<file path="config.mk">
export PLATFORM = ihp-sg13g2
export DESIGN_NAME = subleq_engine
export DESIGN_NICKNAME = d
export VERILOG_FILES = /design/src/rtl/subleq_pkg.sv /design/src/rtl/subleq_engine.sv
export SDC_FILE = /design/constraint.sdc
export NUM_CORES = 1
export LEC_CHECK = 0
export ABC_AREA = 0
export BUFFER_PORTS_ARGS = -buffer_cell sg13g2_buf_2
export CAP_MARGIN = 30
export CORE_MARGIN = 20
export CORE_UTILIZATION = 45
export CTS_CLUSTER_DIAMETER = 50
export DETAILED_ROUTE_END_ITERATION = 8
export GPL_TIMING_DRIVEN = 0
export SETUP_SLACK_MARGIN = 0.5
export SLEW_MARGIN = 5
export SYNTH_ARGS = -nofsm -noshare
export SYNTH_HDL_FRONTEND = slang
export SYNTH_SLANG_ARGS = --single-unit
export TNS_END_PERCENT = 5
</file>
<file path="constraint.sdc">
create_clock -name clk -period 3.66 [get_ports clk]
set_input_delay 0.183 -clock clk [delete_from_list [all_inputs] [get_ports clk]]
set_output_delay 0.183 -clock clk [all_outputs]
set_load 0.02 [all_outputs]
</file>
<file path="src/rtl/subleq_pkg.sv">
// Shared constants for the SUBLEQ engine: default parameters and the
// one-hot state encoding used by the sequencer.
package subleq_pkg;

   // Default parameter values
   localparam int DEF_DW         = 32;
   localparam int DEF_AW         = 32;
   localparam int DEF_WORD_BYTES = 4;
   localparam int DEF_RESET_PC   = 0;
   localparam int DEF_BR_LEQ     = 1;

   // One-hot state encoding, one bit per memory access phase plus HALT
   localparam int STATE_W = 7;
   localparam logic [STATE_W-1:0] ST_FETCH_A = 7'b000_0001;
   localparam logic [STATE_W-1:0] ST_FETCH_B = 7'b000_0010;
   localparam logic [STATE_W-1:0] ST_FETCH_C = 7'b000_0100;
   localparam logic [STATE_W-1:0] ST_READ_A  = 7'b000_1000;
   localparam logic [STATE_W-1:0] ST_READ_B  = 7'b001_0000;
   localparam logic [STATE_W-1:0] ST_WRITE_B = 7'b010_0000;
   localparam logic [STATE_W-1:0] ST_HALT    = 7'b100_0000;

endpackage

</file>
<file path="src/rtl/subleq_engine.sv">
// Single-instruction (SUBLEQ) engine. Each instruction is three operand
// words {A, B, C}: mem[B] = mem[B] - mem[A]; branch to C when the result
// is <= 0 (or < 0 when BR_LEQ = 0). Every phase is one memory access over
// a req/ack handshake, so a zero-wait memory retires one instruction
// every six cycles. A taken branch to itself stops the engine.
module subleq_engine
   import subleq_pkg::*;
#(
   parameter int DW         = DEF_DW,
   parameter int AW         = DEF_AW,
   parameter int WORD_BYTES = DEF_WORD_BYTES,
   parameter int RESET_PC   = DEF_RESET_PC,
   parameter int BR_LEQ     = DEF_BR_LEQ
) (
   input  logic          clk,
   input  logic          rst,
   input  logic          en,
   output logic          mem_req,
   output logic          mem_we,
   output logic [AW-1:0] mem_addr,
   output logic [DW-1:0] mem_wdata,
   input  logic [DW-1:0] mem_rdata,
   input  logic          mem_ack,
   output logic          halted,
   output logic [AW-1:0] pc_out,
   output logic [31:0]   instr_count
);

   localparam logic [AW-1:0] STEP1  = AW'(WORD_BYTES);
   localparam logic [AW-1:0] STEP2  = AW'(2 * WORD_BYTES);
   localparam logic [AW-1:0] STEP3  = AW'(3 * WORD_BYTES);
   localparam logic [AW-1:0] PC_RST = AW'(RESET_PC);

   logic [STATE_W-1:0] state_q, state_d;
   logic [AW-1:0]      pc_q, pc_d;
   logic [AW-1:0]      opa_q, opa_d;
   logic [AW-1:0]      opb_q, opb_d;
   logic [AW-1:0]      opc_q, opc_d;
   logic [DW-1:0]      da_q, da_d;     // mem[opA]
   logic [DW-1:0]      db_q, db_d;     // mem[opB]
   logic               halted_q, halted_d;
   logic [31:0]        cnt_q, cnt_d;

   logic [DW-1:0]      r;
   logic               r_neg;
   logic               r_zero;
   logic               taken;
   logic               fire;

   // Subtract result and branch decision; operand registers are stable
   // from READ_B onward, so r is steady through the whole WRITE_B wait.
   always_comb begin
      r      = db_q - da_q;
      r_neg  = r[DW-1];
      r_zero = (r == '0);
      taken  = (BR_LEQ != 0) ? (r_neg | r_zero) : r_neg;
   end

   // Memory access decode: all outputs come from registered state, so
   // they hold still for as long as the slave withholds ack.
   always_comb begin
      mem_req   = 1'b0;
      mem_we    = 1'b0;
      mem_addr  = '0;
      mem_wdata = '0;
      case (state_q)
         ST_FETCH_A: begin
            mem_req  = en;
            mem_addr = pc_q;
         end
         ST_FETCH_B: begin
            mem_req  = 1'b1;
            mem_addr = pc_q + STEP1;
         end
         ST_FETCH_C: begin
            mem_req  = 1'b1;
            mem_addr = pc_q + STEP2;
         end
         ST_READ_A: begin
            mem_req  = 1'b1;
            mem_addr = opa_q;
         end
         ST_READ_B: begin
            mem_req  = 1'b1;
            mem_addr = opb_q;
         end
         ST_WRITE_B: begin
            mem_req   = 1'b1;
            mem_we    = 1'b1;
            mem_addr  = opb_q;
            mem_wdata = r;
         end
         default: ;
      endcase
      // Reset kills any access in flight, including a coincident ack.
      if (rst) begin
         mem_req = 1'b0;
         mem_we  = 1'b0;
      end
      if (!mem_req) mem_wdata = '0;
   end

   assign fire = mem_req & mem_ack;

   // Sequencer: advance one phase per completed access, capture read data.
   always_comb begin
      state_d  = state_q;
      pc_d     = pc_q;
      opa_d    = opa_q;
      opb_d    = opb_q;
      opc_d    = opc_q;
      da_d     = da_q;
      db_d     = db_q;
      halted_d = halted_q;
      cnt_d    = cnt_q;
      if (fire) begin
         case (state_q)
            ST_FETCH_A: begin
               opa_d   = mem_rdata[AW-1:0];
               state_d = ST_FETCH_B;
            end
            ST_FETCH_B: begin
               opb_d   = mem_rdata[AW-1:0];
               state_d = ST_FETCH_C;
            end
            ST_FETCH_C: begin
               opc_d   = mem_rdata[AW-1:0];
               state_d = ST_READ_A;
            end
            ST_READ_A: begin
               da_d    = mem_rdata;
               state_d = ST_READ_B;
            end
            ST_READ_B: begin
               db_d    = mem_rdata;
               state_d = ST_WRITE_B;
            end
            ST_WRITE_B: begin
               cnt_d = cnt_q + 32'd1;
               if (taken && (opc_q == pc_q)) begin
                  // Branch-to-self is the stop idiom; pc stays put.
                  state_d  = ST_HALT;
                  halted_d = 1'b1;
               end else begin
                  pc_d    = taken ? opc_q : (pc_q + STEP3);
                  state_d = ST_FETCH_A;
               end
            end
            default: ;
         endcase
      end
   end

   // State registers with synchronous reset.
   always_ff @(posedge clk) begin
      if (rst) begin
         state_q  <= ST_FETCH_A;
         pc_q     <= PC_RST;
         opa_q    <= '0;
         opb_q    <= '0;
         opc_q    <= '0;
         da_q     <= '0;
         db_q     <= '0;
         halted_q <= 1'b0;
         cnt_q    <= '0;
      end else begin
         state_q  <= state_d;
         pc_q     <= pc_d;
         opa_q    <= opa_d;
         opb_q    <= opb_d;
         opc_q    <= opc_d;
         da_q     <= da_d;
         db_q     <= db_d;
         halted_q <= halted_d;
         cnt_q    <= cnt_d;
      end
   end

   assign halted      = halted_q;
   assign pc_out      = pc_q;
   assign instr_count = cnt_q;

endmodule

</file>
## Yosys cells after proc, flatten, opt, wreduce, memory -nomap -nowiden

Cells that the tools add are included.

| word-level totals | value |
|---|---|
| bits in registers | 232 |
| bits in latches | 0 |
| memory bits (writable) | 0 |
| memory bits (read-only) | 0 |
| input port bits | 36 |
| output and inout port bits | 131 |
| memories kept | 0 |

| cells by class | value |
|---|---|
| add/sub/neg operators | 5 |
| multipliers | 0 |
| divide/modulo/power cells | 0 |
| $lt $le $gt $ge | 0 |
| equality and inequality tests | 7 |
| shift operators | 0 |
| muxes and demuxes | 10 |
| bitwise operators | 3 |
| reductions and logical operators | 14 |

Operators by type and width:

| kind | count |
|---|---|
| 32-bit one-hot mux with 5 select lines | 1 |
| 32-bit 2-to-1 mux | 3 |
| 32-bit by 4-bit adder with 32-bit output (second input constant) | 2 |
| 7-bit one-hot mux with 6 select lines | 1 |
| 32-bit by 1-bit adder with 32-bit output (second input constant) | 1 |
| 32-bit by 3-bit adder with 32-bit output (second input constant) | 1 |
| 32-bit equality test | 1 |
| 32-bit zero test | 1 |
| 32-bit subtractor | 1 |
| 2-bit AND reduction | 7 |
| 7-bit by 1-bit equality test with 1-bit output (second input constant) | 1 |
| 7-bit by 2-bit equality test with 1-bit output (second input constant) | 1 |
| 7-bit by 3-bit equality test with 1-bit output (second input constant) | 1 |
| 7-bit by 4-bit equality test with 1-bit output (second input constant) | 1 |
| 7-bit by 5-bit equality test with 1-bit output (second input constant) | 1 |
| 7-bit by 6-bit equality test with 1-bit output (second input constant) | 1 |
| 7-bit 2-to-1 mux | 1 |
| 3-bit AND reduction | 2 |
| 6-bit nonzero test | 1 |
| 5-bit OR reduction | 1 |
| 1-bit 2-to-1 mux | 3 |
| 1-bit one-hot mux with 2 select lines | 1 |
| 2-bit OR reduction | 1 |
| 1-bit AND | 1 |
| 3 further kinds | 3 |

## Longest topological paths before layout

Gate-level depths: netlist of the first run.

| depth | value |
|---|---|
| word-level depth | 6 |
| mapped depth | 23 |

## Worst setup path before layout of the first run

OpenSTA, ideal clock, no wires.

| timing | value |
|---|---|
| kind | register to register |
| from | register state_q[3] |
| to | register cnt_q[31], in the netlist instr_count[31] |
| library setup time | 125 ps |
| arrival | 2,481 ps |
| required time | 3,535 ps |
| path slack | 1,054 ps |
| cell stages (with the launch flop) | 23 |
| path buffers | 7 |
| clock period less this slack | 2,606 ps |
| path through | dfrbpq_1 > buf_2 > nor3_2 > nand3_1 > buf_2 > or3_1 > buf_4 > inv_4 > and4_1 > and2_1 > buf_2 > nand4_1 > nor2_2 > and4_1 > buf_1 > and4_1 > buf_1 > and4_1 > buf_2 > and3_1 > nand4_1 > nand3b_1 > o21ai_1 |

| between the ends | value |
|---|---|
| cells in the longest elaborated chain, start to end | 6 |
| elaborated cells between the ends (all ways) | 11 |
| those cells by class | eq/ne (6); mux (2); bitwise (1); reduce/logical (2) |

RTL lines:

| item | line | source |
|---|---|---|
| from (decl) | subleq_engine.sv:34 | `logic [STATE_W-1:0] state_q, state_d;` |
| from (signal assigned) | subleq_engine.sv:167 | `state_q <= state_d;` |
| 7-bit by 6-bit equality test with 1-bit output (tied with other cells) | subleq_engine.sv:66, subleq_engine.sv:117 |  |
| 5-bit OR reduction (no line) | n/a |  |
| 1-bit one-hot mux with 2 select lines | subleq_engine.sv:66 | `case (state_q)` |
| 1-bit 2-to-1 mux | subleq_engine.sv:96 | `if (rst) begin` |
| 1-bit AND | subleq_engine.sv:103 | `assign fire = mem_req & mem_ack;` |
| 2-bit AND reduction (no line) * | n/a |  |
| to (signal assigned) | subleq_engine.sv:175 | `cnt_q <= cnt_d;` |
| to (decl) | subleq_engine.sv:42 | `logic [31:0] cnt_q, cnt_d;` |

Mark *: on every way between the ends. The rest lies on a longest branch, timed or not.
A chain may end at the register's enable or synchronous reset.

## Final worst setup path of the first run

| timing | value |
|---|---|
| from | register da_q[1] |
| to | output port mem_wdata[2] |

| between the ends | value |
|---|---|
| cells in the longest elaborated chain, start to end | 3 |

RTL lines:

| item | line | source |
|---|---|---|
| from (decl) | subleq_engine.sv:39 | `logic [DW-1:0] da_q, da_d;` |
| from (signal assigned) | subleq_engine.sv:162 | `da_q <= '0;` |
| from (signal assigned) | subleq_engine.sv:172 | `da_q <= da_d;` |
| 32-bit subtractor | subleq_engine.sv:53 | `r = db_q - da_q;` |
| 32-bit 2-to-1 mux | subleq_engine.sv:66 |  |
| 32-bit 2-to-1 mux | subleq_engine.sv:100 | `if (!mem_req) mem_wdata = '0;` |
| to (decl) | subleq_engine.sv:21 | `output logic [DW-1:0] mem_wdata,` |

Every way passes these cells.

==> results of run 1 <==
==> cell type report <==
cell class | instances | area (um^2) | share of cell area
multi-input combinational | 1529 | 14200 | 0.408
sequential | 232 | 11400 | 0.325
timing repair buffer | 315 | 2720 | 0.0779
buffer | 284 | 2380 | 0.0682
clock buffer | 55 | 2190 | 0.0627
tie | 232 | 1680 | 0.0482
inverter | 39 | 220 | 0.00628
clock inverter | 16 | 120 | 0.00343
==> registers in the layout (all words and copies together), names as in the netlist <==
signal	count
state_q	7
pc_out	32
db_q	32
instr_count	32
da_q	32
halted	1
opa_q	32
opb_q	32
opc_q	32
==> worst reg2reg max path, stage by stage (launching register included) <==
cell and delay, ns:
dfrbpq_2 0.18, buf_8 0.07, nor2b_1 0.12, a221oi_1 0.10
o21ai_1 0.15, buf_4 0.14, a22oi_1 0.08, buf_4 0.10
o21ai_1 0.12, buf_4 0.13, buf_8 0.08, o21ai_1 0.12
buf_1 0.10, buf_1 0.06, buf_1 0.06, a221oi_1 0.15
a21o_1 0.11, xnor2_1 0.11, nand3_1 0.12, buf_4 0.12
nor4_2 0.19, buf_8 0.14, buf_1 0.08, nor2_2 0.04
buf_4 0.09, buf_2 0.15, o21ai_1 0.12, a221oi_1 0.14
==> final timing paths <==
check,start,end,slack [ns],depth (start not counted)
max,da_q[1],mem_wdata[2],0.22,39
min,mem_rdata[24],db_q[24],0.13,3
max reg2reg,db_q[1],pc_out[2],0.34,27
min reg2reg,opb_q[11],opb_q[11],0.29,2
==> where the power goes <==
part           total, uW  internal, uW  switching, uW
sequential          3460          3450           4.84
combinational        174          34.4            140
clock               2830          1920            907
total               6460          5410           1050
==> through the flow <==
stage	std cells	power, uW
floorplan	2316	3580
global placement	2448	3630
detailed placement	2550	3650
CTS	2658	6460
global route	2702	6590
finish	2702	6460
==> layer usage <==
layer   GRT usage  share of wire  vias up
Metal3      0.215           0.47      748
Metal1          -              -     8092
Metal5    0.00227         0.0090        -
Metal4    0.00340          0.056       60
Metal2      0.278           0.46     7414
==> what timing repair did <==
action	CTS	global route
setup buffers	37	44
setup endpoints to repair	36	146
resized for setup	18	31
gates cloned	0	0
pin swaps	17	18
==> cells by family after synthesis <==
family,Yosys count,synth area share
and+or+nand+nor,962,0.290
buffers and inverters,323,0.0906
other,1,0.000258
AOI/OAI and AO/OA,453,0.155
xor gates and xnor gates,108,0.0557
muxes,6,0.00387
DFF,232,0.404
==> synth_stat cells, drive strengths merged (23+ instances only) <==
library cell and n:
a21oi 242, a221oi 23, a22oi 38, and2 36, buf 284, dfrbpq 232
inv 39, nand2 421, nand2b 54, nand3 46, nand4 38, nor2 146
nor2b 60, nor3 45, nor4 37, o21ai 134, xnor2 41, xor2 67
==> key figures, run 1 <==
Place
  • DP HPWL: roughly 67,000 um
  • Placer Congestion: approximately 0.56
  • Number of buffers added on ports: about 130
  • Area after DPL: about 32,000 um^2
  • Place WS: -0.140 ns

Detailed routing
  • DRC: 0
  • Metal3 routed WL: ~39,000 um
  • Routed vias: 16,300
  • DRT iter0 DRCs: about 1,100
  • TritonRoute pass-1 iters: 5
  • WL Metal2: 38,100 um
  • Wire length on Metal4: roughly 4600 um
  • Drt total wl: about 80,000 um
  • Wirelength per Cell: around 30 um
  • Vias per cell: slightly above 6
  • Final ANT Viol Nets: 0

Worst setup path
  • Critical path's top delay family: buffers and inverters
  • Crit path DAT: approximately 3.3 ns
  • Critical path buffer and inverter count: 35
  • Slowest CP cell: dfrbpq_2
  • Critical path peak fanout: 3
  • Critical Path Max Stage Delay: around 0.20 ns
  • Worst Setup Start Kind: flop
  • Setup crit end kind: output port
  • Crit-path most repeated cell: buf_1
  • CP Data Required Time: 3.48 ns
  • Crit Path Class: flop to output port

STA
  • Measured slew at the worst slew-check pin: 0.429 ns
  • RSZ-0062 raised after global routing: yes
  • Hold WS: around 0.13 ns
  • Fin. max-slew vios: 0
  • Final worst setup slack: 0.223 ns
  • Sum of negative setup slack: 0 ns
  • Final hold viol count: 0
  • Max-fanout violation count: 0
  • Fin crit period: about 3.4 ns
  • Rel. slew slack: 0.829
  • Fin Clk Skew: between 0.01 and 0.015 ns
  • Max Freq: between 200 and 300 MHz
  • Final period util: 0.939
  • Final setup violation count: 0

Power and ir drop
  • Pleak: ~1.8 uW
  • PD cells: ~190 nW/um^2
  • Max IR drop VDD: 8.77 mV

Logic synthesis
  • Synthesized flop and latch total: approximately 230
  • Yosys warns: 1
  • Sequential share of the synthesized area: 0.404
  • Mean post-synth cell area: 13.5 um^2
  • Area fraction of the dominant cell type after synthesis: 0.404
  • Synth cell types: 39
  • Synth area leader: dfrbpq_1
  • Synth Instances: 2,085
  • Area contributors post-synth: dfrbpq_1 40%, nand2_1 11%, a21oi_1 7.7%
  • Post-Syn Area: ~28,000 um^2
  • Synth Flop Type: dfrbpq_1

Global routing
  • Vias in the first global route: between 15,000 and 20,000
  • Largest net degree at the start of global routing: 9
  • Gr usage total: 0.123
  • First-pass GRT wire length: 119,000 um
  • Initial antenna violation count: 0
  • Global route overflow: 0

CTS
  • CTS Buf Count: between 40 and 50
  • Clk buf depth: 3
  • CTS Sinks: between 200 and 250
  • CTS tree: done
  • Cts-stage hold buffer count: 0
  • H-tree depth: 3
  • Worst skew pair latency: just over 0.3 ns
  • Clock Tree Root: buf_8
  • Worst-path clk slew: ~0.03 ns

Job
  • Max-cap violations: 0

Floorplan
  • Site Rows: 65
  • Initial core utilization: 0.459
  • I/O Pins: 167
  • Chip Width: between 200 and 300 um
  • Die H: between 200 and 300 um
  • Well tap count: 0
  • Die ar.: around 84,000 um^2
  • Core Area: a little over 60,000 um^2

Layout
  • Area Growth Syn to Fin: 24.1%
  • Fillers: approximately 3,500
  • Share of layout cells above drive strength 1: 0.108
  • Post-layout nets: around 2,700
  • Most common cell after layout, fill and taps aside: nand2_1
  • Final core occ: 0.570
  • N_diodes: 0
  • Most frequent cells in the layout: 420 x nand2_1, 398 x buf_1, 239 x a21oi_1, 232 x tiehi, 229 x dfrbpq_1
  • Final Cell Area: approximately 35,000 um^2

Status
  • Status: complete, no violations

Worst hold path
  • Hold WC Path Type: primary input to flop
No activity file was read; power rests on OpenSTA's default activity.
==> run 2, diff against run 1 <==
--- a/config.mk
+++ b/config.mk
@@ -13,7 +13,7 @@
 export CTS_CLUSTER_DIAMETER = 50
 export DETAILED_ROUTE_END_ITERATION = 8
 export GPL_TIMING_DRIVEN = 0
-export SETUP_SLACK_MARGIN = 0.5
+export SETUP_SLACK_MARGIN = 0.3
 export SLEW_MARGIN = 5
 export SYNTH_ARGS = -nofsm -noshare
 export SYNTH_HDL_FRONTEND = slang
==> key figures, run 2 (synthesis gave the netlist of run 1 again) <==
CTS
  • CTS Buf Count: between 40 and 50
  • CTS Sinks: approximately 230
  • Clk buf depth: 3
  • CTS tree: done
  • Worst-path clk slew: ~0.030 ns
  • Clock Tree Root: buf_8
  • Worst skew pair latency: 0.31 ns
  • Cts-stage hold buffer count: 0
  • H-tree depth: 3

Global routing
  • Vias in the first global route: 16,000
  • Largest net degree at the start of global routing: 9
  • First-pass GRT wire length: around 120,000 um
  • Gr usage total: 0.123
  • Initial antenna violation count: 0
  • Global route overflow: 0

Layout
  • Area Growth Syn to Fin: 23.0%
  • Post-layout nets: around 2,700
  • Post-Layout Cell Count: roughly 2,700
  • Most frequent cells in the layout: 420 x nand2_1, 361 x buf_1, 240 x a21oi_1, 232 x tiehi, 230 x dfrbpq_1
  • Share of layout cells above drive strength 1: 0.108
  • Most common cell after layout, fill and taps aside: nand2_1
  • N_diodes: 0
  • Fillers: 3,564

Floorplan
  • Well tap count: 0
  • I/O Pins: between 150 and 200
  • Site Rows: 65
  • Die ar.: around 84,000 um^2
  • Chip Width: roughly 290 um
  • Core Area: a little over 60,000 um^2
  • Die H: just under 300 um
  • Initial core utilization: 0.459

STA
  • Fin Clk Skew: approximately 0.012 ns
  • Max Freq: roughly 300 MHz
  • Fin. max-slew vios: 0
  • Hold WS: between 0.1 and 0.15 ns
  • Max-fanout violation count: 0
  • RSZ-0062 raised after global routing: yes
  • Fin crit period: 3.34 ns
  • Final hold viol count: 0
  • Measured slew at the worst slew-check pin: between 0.3 and 0.4 ns
  • Final period util: 0.912
  • Final setup violation count: 0
  • Rel. slew slack: 0.849

Detailed routing
  • Final ANT Viol Nets: 0
  • Vias per cell: ~6.0
  • DRT iter0 DRCs: between 1,000 and 1,500
  • Drt total wl: between 80,000 and 90,000 um
  • Wirelength per Cell: 30.5 um
  • DRC: 0
  • Routed vias: roughly 16,000
  • TritonRoute pass-1 iters: 5

Worst setup path
  • Worst-path cell chain: nor2b_2 -> a221oi_1 -> o21ai_1 -> buf_4 -> a22oi_1 -> buf_4 -> buf_1 -> or2_1 -> buf_1 -> a22oi_1 -> buf_1 -> a21oi_1 -> or2_1 -> buf_2 -> a221oi_1 -> or2_1 -> nor4_2 -> buf_8 -> buf_1 -> nor2_2 -> buf_4 -> buf_2 -> o21ai_1 -> a221oi_1
  • Crit Reg-Reg Endpoint: pc_out[2]
  • Crit-path most repeated cell: buf_1
  • Reg2Reg Launch Point: da_q[0]
  • Critical Path Max Stage Delay: 0.29 ns
  • Slowest CP cell: a221oi_1
  • Worst Setup Start Kind: flop
  • CP Data Required Time: 3.78 ns
  • Crit path DAT: between 3 and 4 ns
  • Setup crit end kind: flop
  • Critical path peak fanout: 8
  • Reg2reg setup slack: between 0.3 and 0.4 ns
  • Worst Reg-to-Reg Cells: 24
  • Crit Path Class: flop to flop

Worst hold path
  • Hold depth: 3
  • Hold Path End: db_q[24]
  • Origin of the worst min-delay path: mem_rdata[24]
  • Hold WC Path Type: primary input to flop

Place
  • Placer Congestion: approximately 0.56
  • DP HPWL: roughly 67,000 um
  • Placed cells: about 2,600
  • Number of buffers added on ports: ~130

Power and ir drop
  • PD cells: 187 nW/um^2
  • Pleak: about 1.8 uW
  • Max IR drop VDD: between 8 and 9 mV

Status
  • Status: complete, no violations

Job
  • Max-cap violations: 0
run 2: cell types whose count changed in the layout (fill, tap and decap cells not counted), sizes merged:
cell / delta
buf: -38
run 2: final cells by class:
cell class	instances	area (um^2)	share of cell area
plain buffers	284	2360	0.0683
flip-flops and latches	232	11400	0.328
clock inverters	16	120	0.00346
inverters	39	220	0.00634
tie cells	232	1680	0.0486
clock buffers	55	2190	0.0633
multi-input cells	1529	14200	0.411
repair buffers	277	2440	0.0705
run 2: stage by stage:
| step | util | setup slack (ns) | setup TNS, ns | power [uW] | cell area, um^2 |
|---|---|---|---|---|---|
| floorplan | - | 1.05 | 0 | 3580 | 29800 |
| global placement | 0.506 | 0.430 | 0 | 3630 | 31000 |
| detailed placement | 0.518 | -0.140 | -1.81 | 3650 | 31800 |
| CTS | 0.559 | 0.294 | 0 | 6460 | 34300 |
| global route | 0.564 | 0.103 | 0 | 6590 | 34600 |
| finish | 0.564 | 0.321 | 0 | 6460 | 34600 |
run 2: critical path, delay by kind of cell, from the launching register on:
family                 cells  cell delay (ns)
buffers and inverters     10             1.15
and+or+nand+nor            6             0.70
DFF                        1             0.19
AOI/OAI and AO/OA          8             1.14
run 2: report_power, final:
| group | switching (uW) | internal (uW) |
|---|---|---|
| registers | 4.85 | 3450 |
| clock network | 903 | 1920 |
| logic | 140 | 34.4 |
| total | 1050 | 5410 |
run 2: worst max path at each step:
stage,start,end,cells past startpoint
2_1_floorplan,state_q[3],instr_count[31],22
3_3_place_gp,da_q[1],pc_out[18],20
3_5_place_dp,da_q[1],pc_out[20],23
4_1_cts,da_q[1],mem_wdata[26],27
5_1_grt,db_q[1],mem_wdata[26],28
6_report,da_q[0],pc_out[2],24
run 2: what timing repair did:
action                     CTS  global route
setup buffers               19            24
setup endpoints to repair   33            82
hold endpoints to repair     0             0
gates resized for setup     15            25
pin swaps                   11            18
run 2: per-layer routing:
metal / track usage / share of wire / wire length, um / up-vias
Metal1: - / - / - / 8016
Metal2: 0.277 / 0.46 / 37600 / 7308
Metal3: 0.215 / 0.48 / 38700 / 643
Metal4: 0.00366 / 0.053 / 4310 / 55
Metal5: 0.00203 / 0.0088 / 715 / -
==> run 3, diff against run 2 <==
--- a/config.mk
+++ b/config.mk
@@ -13,6 +13,7 @@
 export CTS_CLUSTER_DIAMETER = 50
 export DETAILED_ROUTE_END_ITERATION = 8
 export GPL_TIMING_DRIVEN = 0
+export PLACE_DENSITY = 0.71
 export SETUP_SLACK_MARGIN = 0.3
 export SLEW_MARGIN = 5
 export SYNTH_ARGS = -nofsm -noshare
==> key figures, run 3 (synthesis gave the netlist of run 1 again) <==
Detailed routing
  • Final ANT Viol Nets: 0
  • Routed vias: 16,100
  • Drt total wl: 80,600 um
  • DRC: 0
  • Wire length on Metal4: ~5300 um
  • DRT iter0 DRCs: 1,249
  • Metal3 routed WL: between 30,000 and 40,000 um
  • WL Metal2: around 38,000 um
  • Top Metal Used: Metal5
  • TritonRoute pass-1 iters: 5
  • Vias per cell: approximately 6.1
  • Wirelength per Cell: between 30 and 40 um

Worst setup path
  • Reg2Reg Launch Point: db_q[1]
  • Critical Path Start: db_q[1]
  • Critical path buffer and inverter count: 12
  • Critical Path Stages: 26
  • Crit Path Class: flop to flop
  • Setup crit end kind: flop
  • CP Data Required Time: around 3.8 ns
  • Crit Reg-Reg Endpoint: pc_out[25]
  • Crit path DAT: 3.45 ns
  • Critical path peak fanout: 8
  • Slowest CP cell: or4_1
  • Worst Setup Start Kind: flop
  • Reg2reg setup slack: roughly 0.38 ns
  • Critical path's top delay family: buffers and inverters
  • Worst Reg-to-Reg Cells: 26
  • Critical Path Max Stage Delay: ~0.22 ns
  • Crit-path most repeated cell: buf_4

STA
  • Measured slew at the worst slew-check pin: roughly 0.37 ns
  • Final hold viol count: 0
  • Fin. max-slew vios: 0
  • Sum of negative setup slack: 0 ns
  • Max Freq: 305 MHz
  • Final setup violation count: 0
  • Final period util: 0.896
  • Max-fanout violation count: 0
  • Fin crit period: about 3.3 ns
  • RSZ-0062 raised after global routing: yes
  • Rel. slew slack: 0.854
  • Fin Clk Skew: about 0.020 ns

Global routing
  • Gr usage total: 0.120
  • Vias in the first global route: approximately 16,000
  • Largest net degree at the start of global routing: 9
  • First-pass GRT wire length: between 100,000 and 150,000 um
  • Initial antenna violation count: 0
  • Global route overflow: 0

Layout
  • N_diodes: 0
  • Most common cell after layout, fill and taps aside: nand2_1
  • Area Growth Syn to Fin: 22.7%
  • Post-layout nets: between 2,000 and 3,000
  • Share of layout cells above drive strength 1: 0.111
  • Most frequent cells in the layout: 420 x nand2_1, 344 x buf_1, 239 x a21oi_1, 232 x tiehi, 230 x dfrbpq_1

CTS
  • Clock Tree Root: buf_8
  • Worst-path clk slew: 0.03 ns
  • H-tree depth: 3
  • Clk buf depth: 3
  • CTS Buf Count: between 40 and 50
  • Worst skew pair latency: 0.32 ns
  • CTS tree: done
  • CTS Sinks: approximately 230
  • Cts-stage hold buffer count: 0

Floorplan
  • Site Rows: 65
  • Initial core utilization: 0.459
  • I/O Pins: ~170
  • Die H: ~290 um
  • Well tap count: 0
  • Chip Width: 290 um
  • Core Area: 61,300 um^2
  • Die ar.: ~84,000 um^2

Place
  • DP HPWL: between 60,000 and 70,000 um
  • Placer Congestion: slightly below 0.6
  • Number of buffers added on ports: 132

Job
  • Max-cap violations: 0

Worst hold path
  • Hold depth: 3
  • Hold WC Path Type: primary input to flop
  • Hold Path End: opc_q[22]
  • Origin of the worst min-delay path: mem_rdata[22]

Status
  • Status: complete, no violations

Power and ir drop
  • Pleak: ~1.8 uW
  • Max IR drop VDD: a little over 6 mV
  • PD cells: roughly 190 nW/um^2
  • Total power: roughly 6500 uW
## run 3: cell count changes in the layout (fill, tap and decap cells not counted), sizes merged
cell	change
buf	-14
inv	-1
## run 3: area by class of cell
| class | instances | area (um^2) |
|---|---|---|
| repair buffers | 262 | 2290 |
| clock inverters | 15 | 112 |
| flip-flops and latches | 232 | 11400 |
| fillers | 3531 | 26800 |
| plain buffers | 284 | 2360 |
| tie cells | 232 | 1680 |
| multi-input cells | 1529 | 14300 |
| inverters | 39 | 220 |
| clock buffers | 56 | 2260 |
## run 3: timing repair
action                     in CTS  in global routing
setup endpoints to repair      32                 82
pin swaps                       4                 13
gates resized for setup         8                 31
cloned                          0                  0
setup buffers                   9                 19
## run 3: metal layers
metal / vias to the layer above / track usage
Metal1: 7968 / -
Metal4: 47 / 0.00584
Metal5: - / 0.00130
Metal2: 7347 / 0.279
Metal3: 693 / 0.202
## run 3: worst max path at each step
stage / endpoint / slack [ns]
CTS: pc_out[2] / 0.27
finish: pc_out[25] / 0.38
detailed placement: pc_out[25] / -0.15
floorplan: instr_count[31] / 1.05
global route: opc_q[4] / 0.25
global placement: pc_out[18] / 0.46
## run 3: stage by stage
stage	hold WS [ns]	worst slack (ns)	utilization	cells	cell area [um^2]
2_1_floorplan	0.274	1.05	-	2316	29800
3_3_place_gp	0.282	0.459	0.506	2448	31000
3_5_place_dp	0.291	-0.147	0.518	2550	31800
4_1_cts	0.0939	0.266	0.558	2630	34200
5_1_grt	0.0863	0.248	0.563	2649	34500
6_report	0.123	0.382	0.563	2649	34500
## run 3: report_power, final
part	total [uW]	internal, uW	switching [uW]
combinational	173	34.6	138
clock	2900	1980	914
sequential	3460	3450	4.94
total	6530	5470	1060
## run 3: worst min-delay path, stage by stage
cell and delay [ns]:
buf_1 0.11, nand2_1 0.05, a21oi_1 0.05
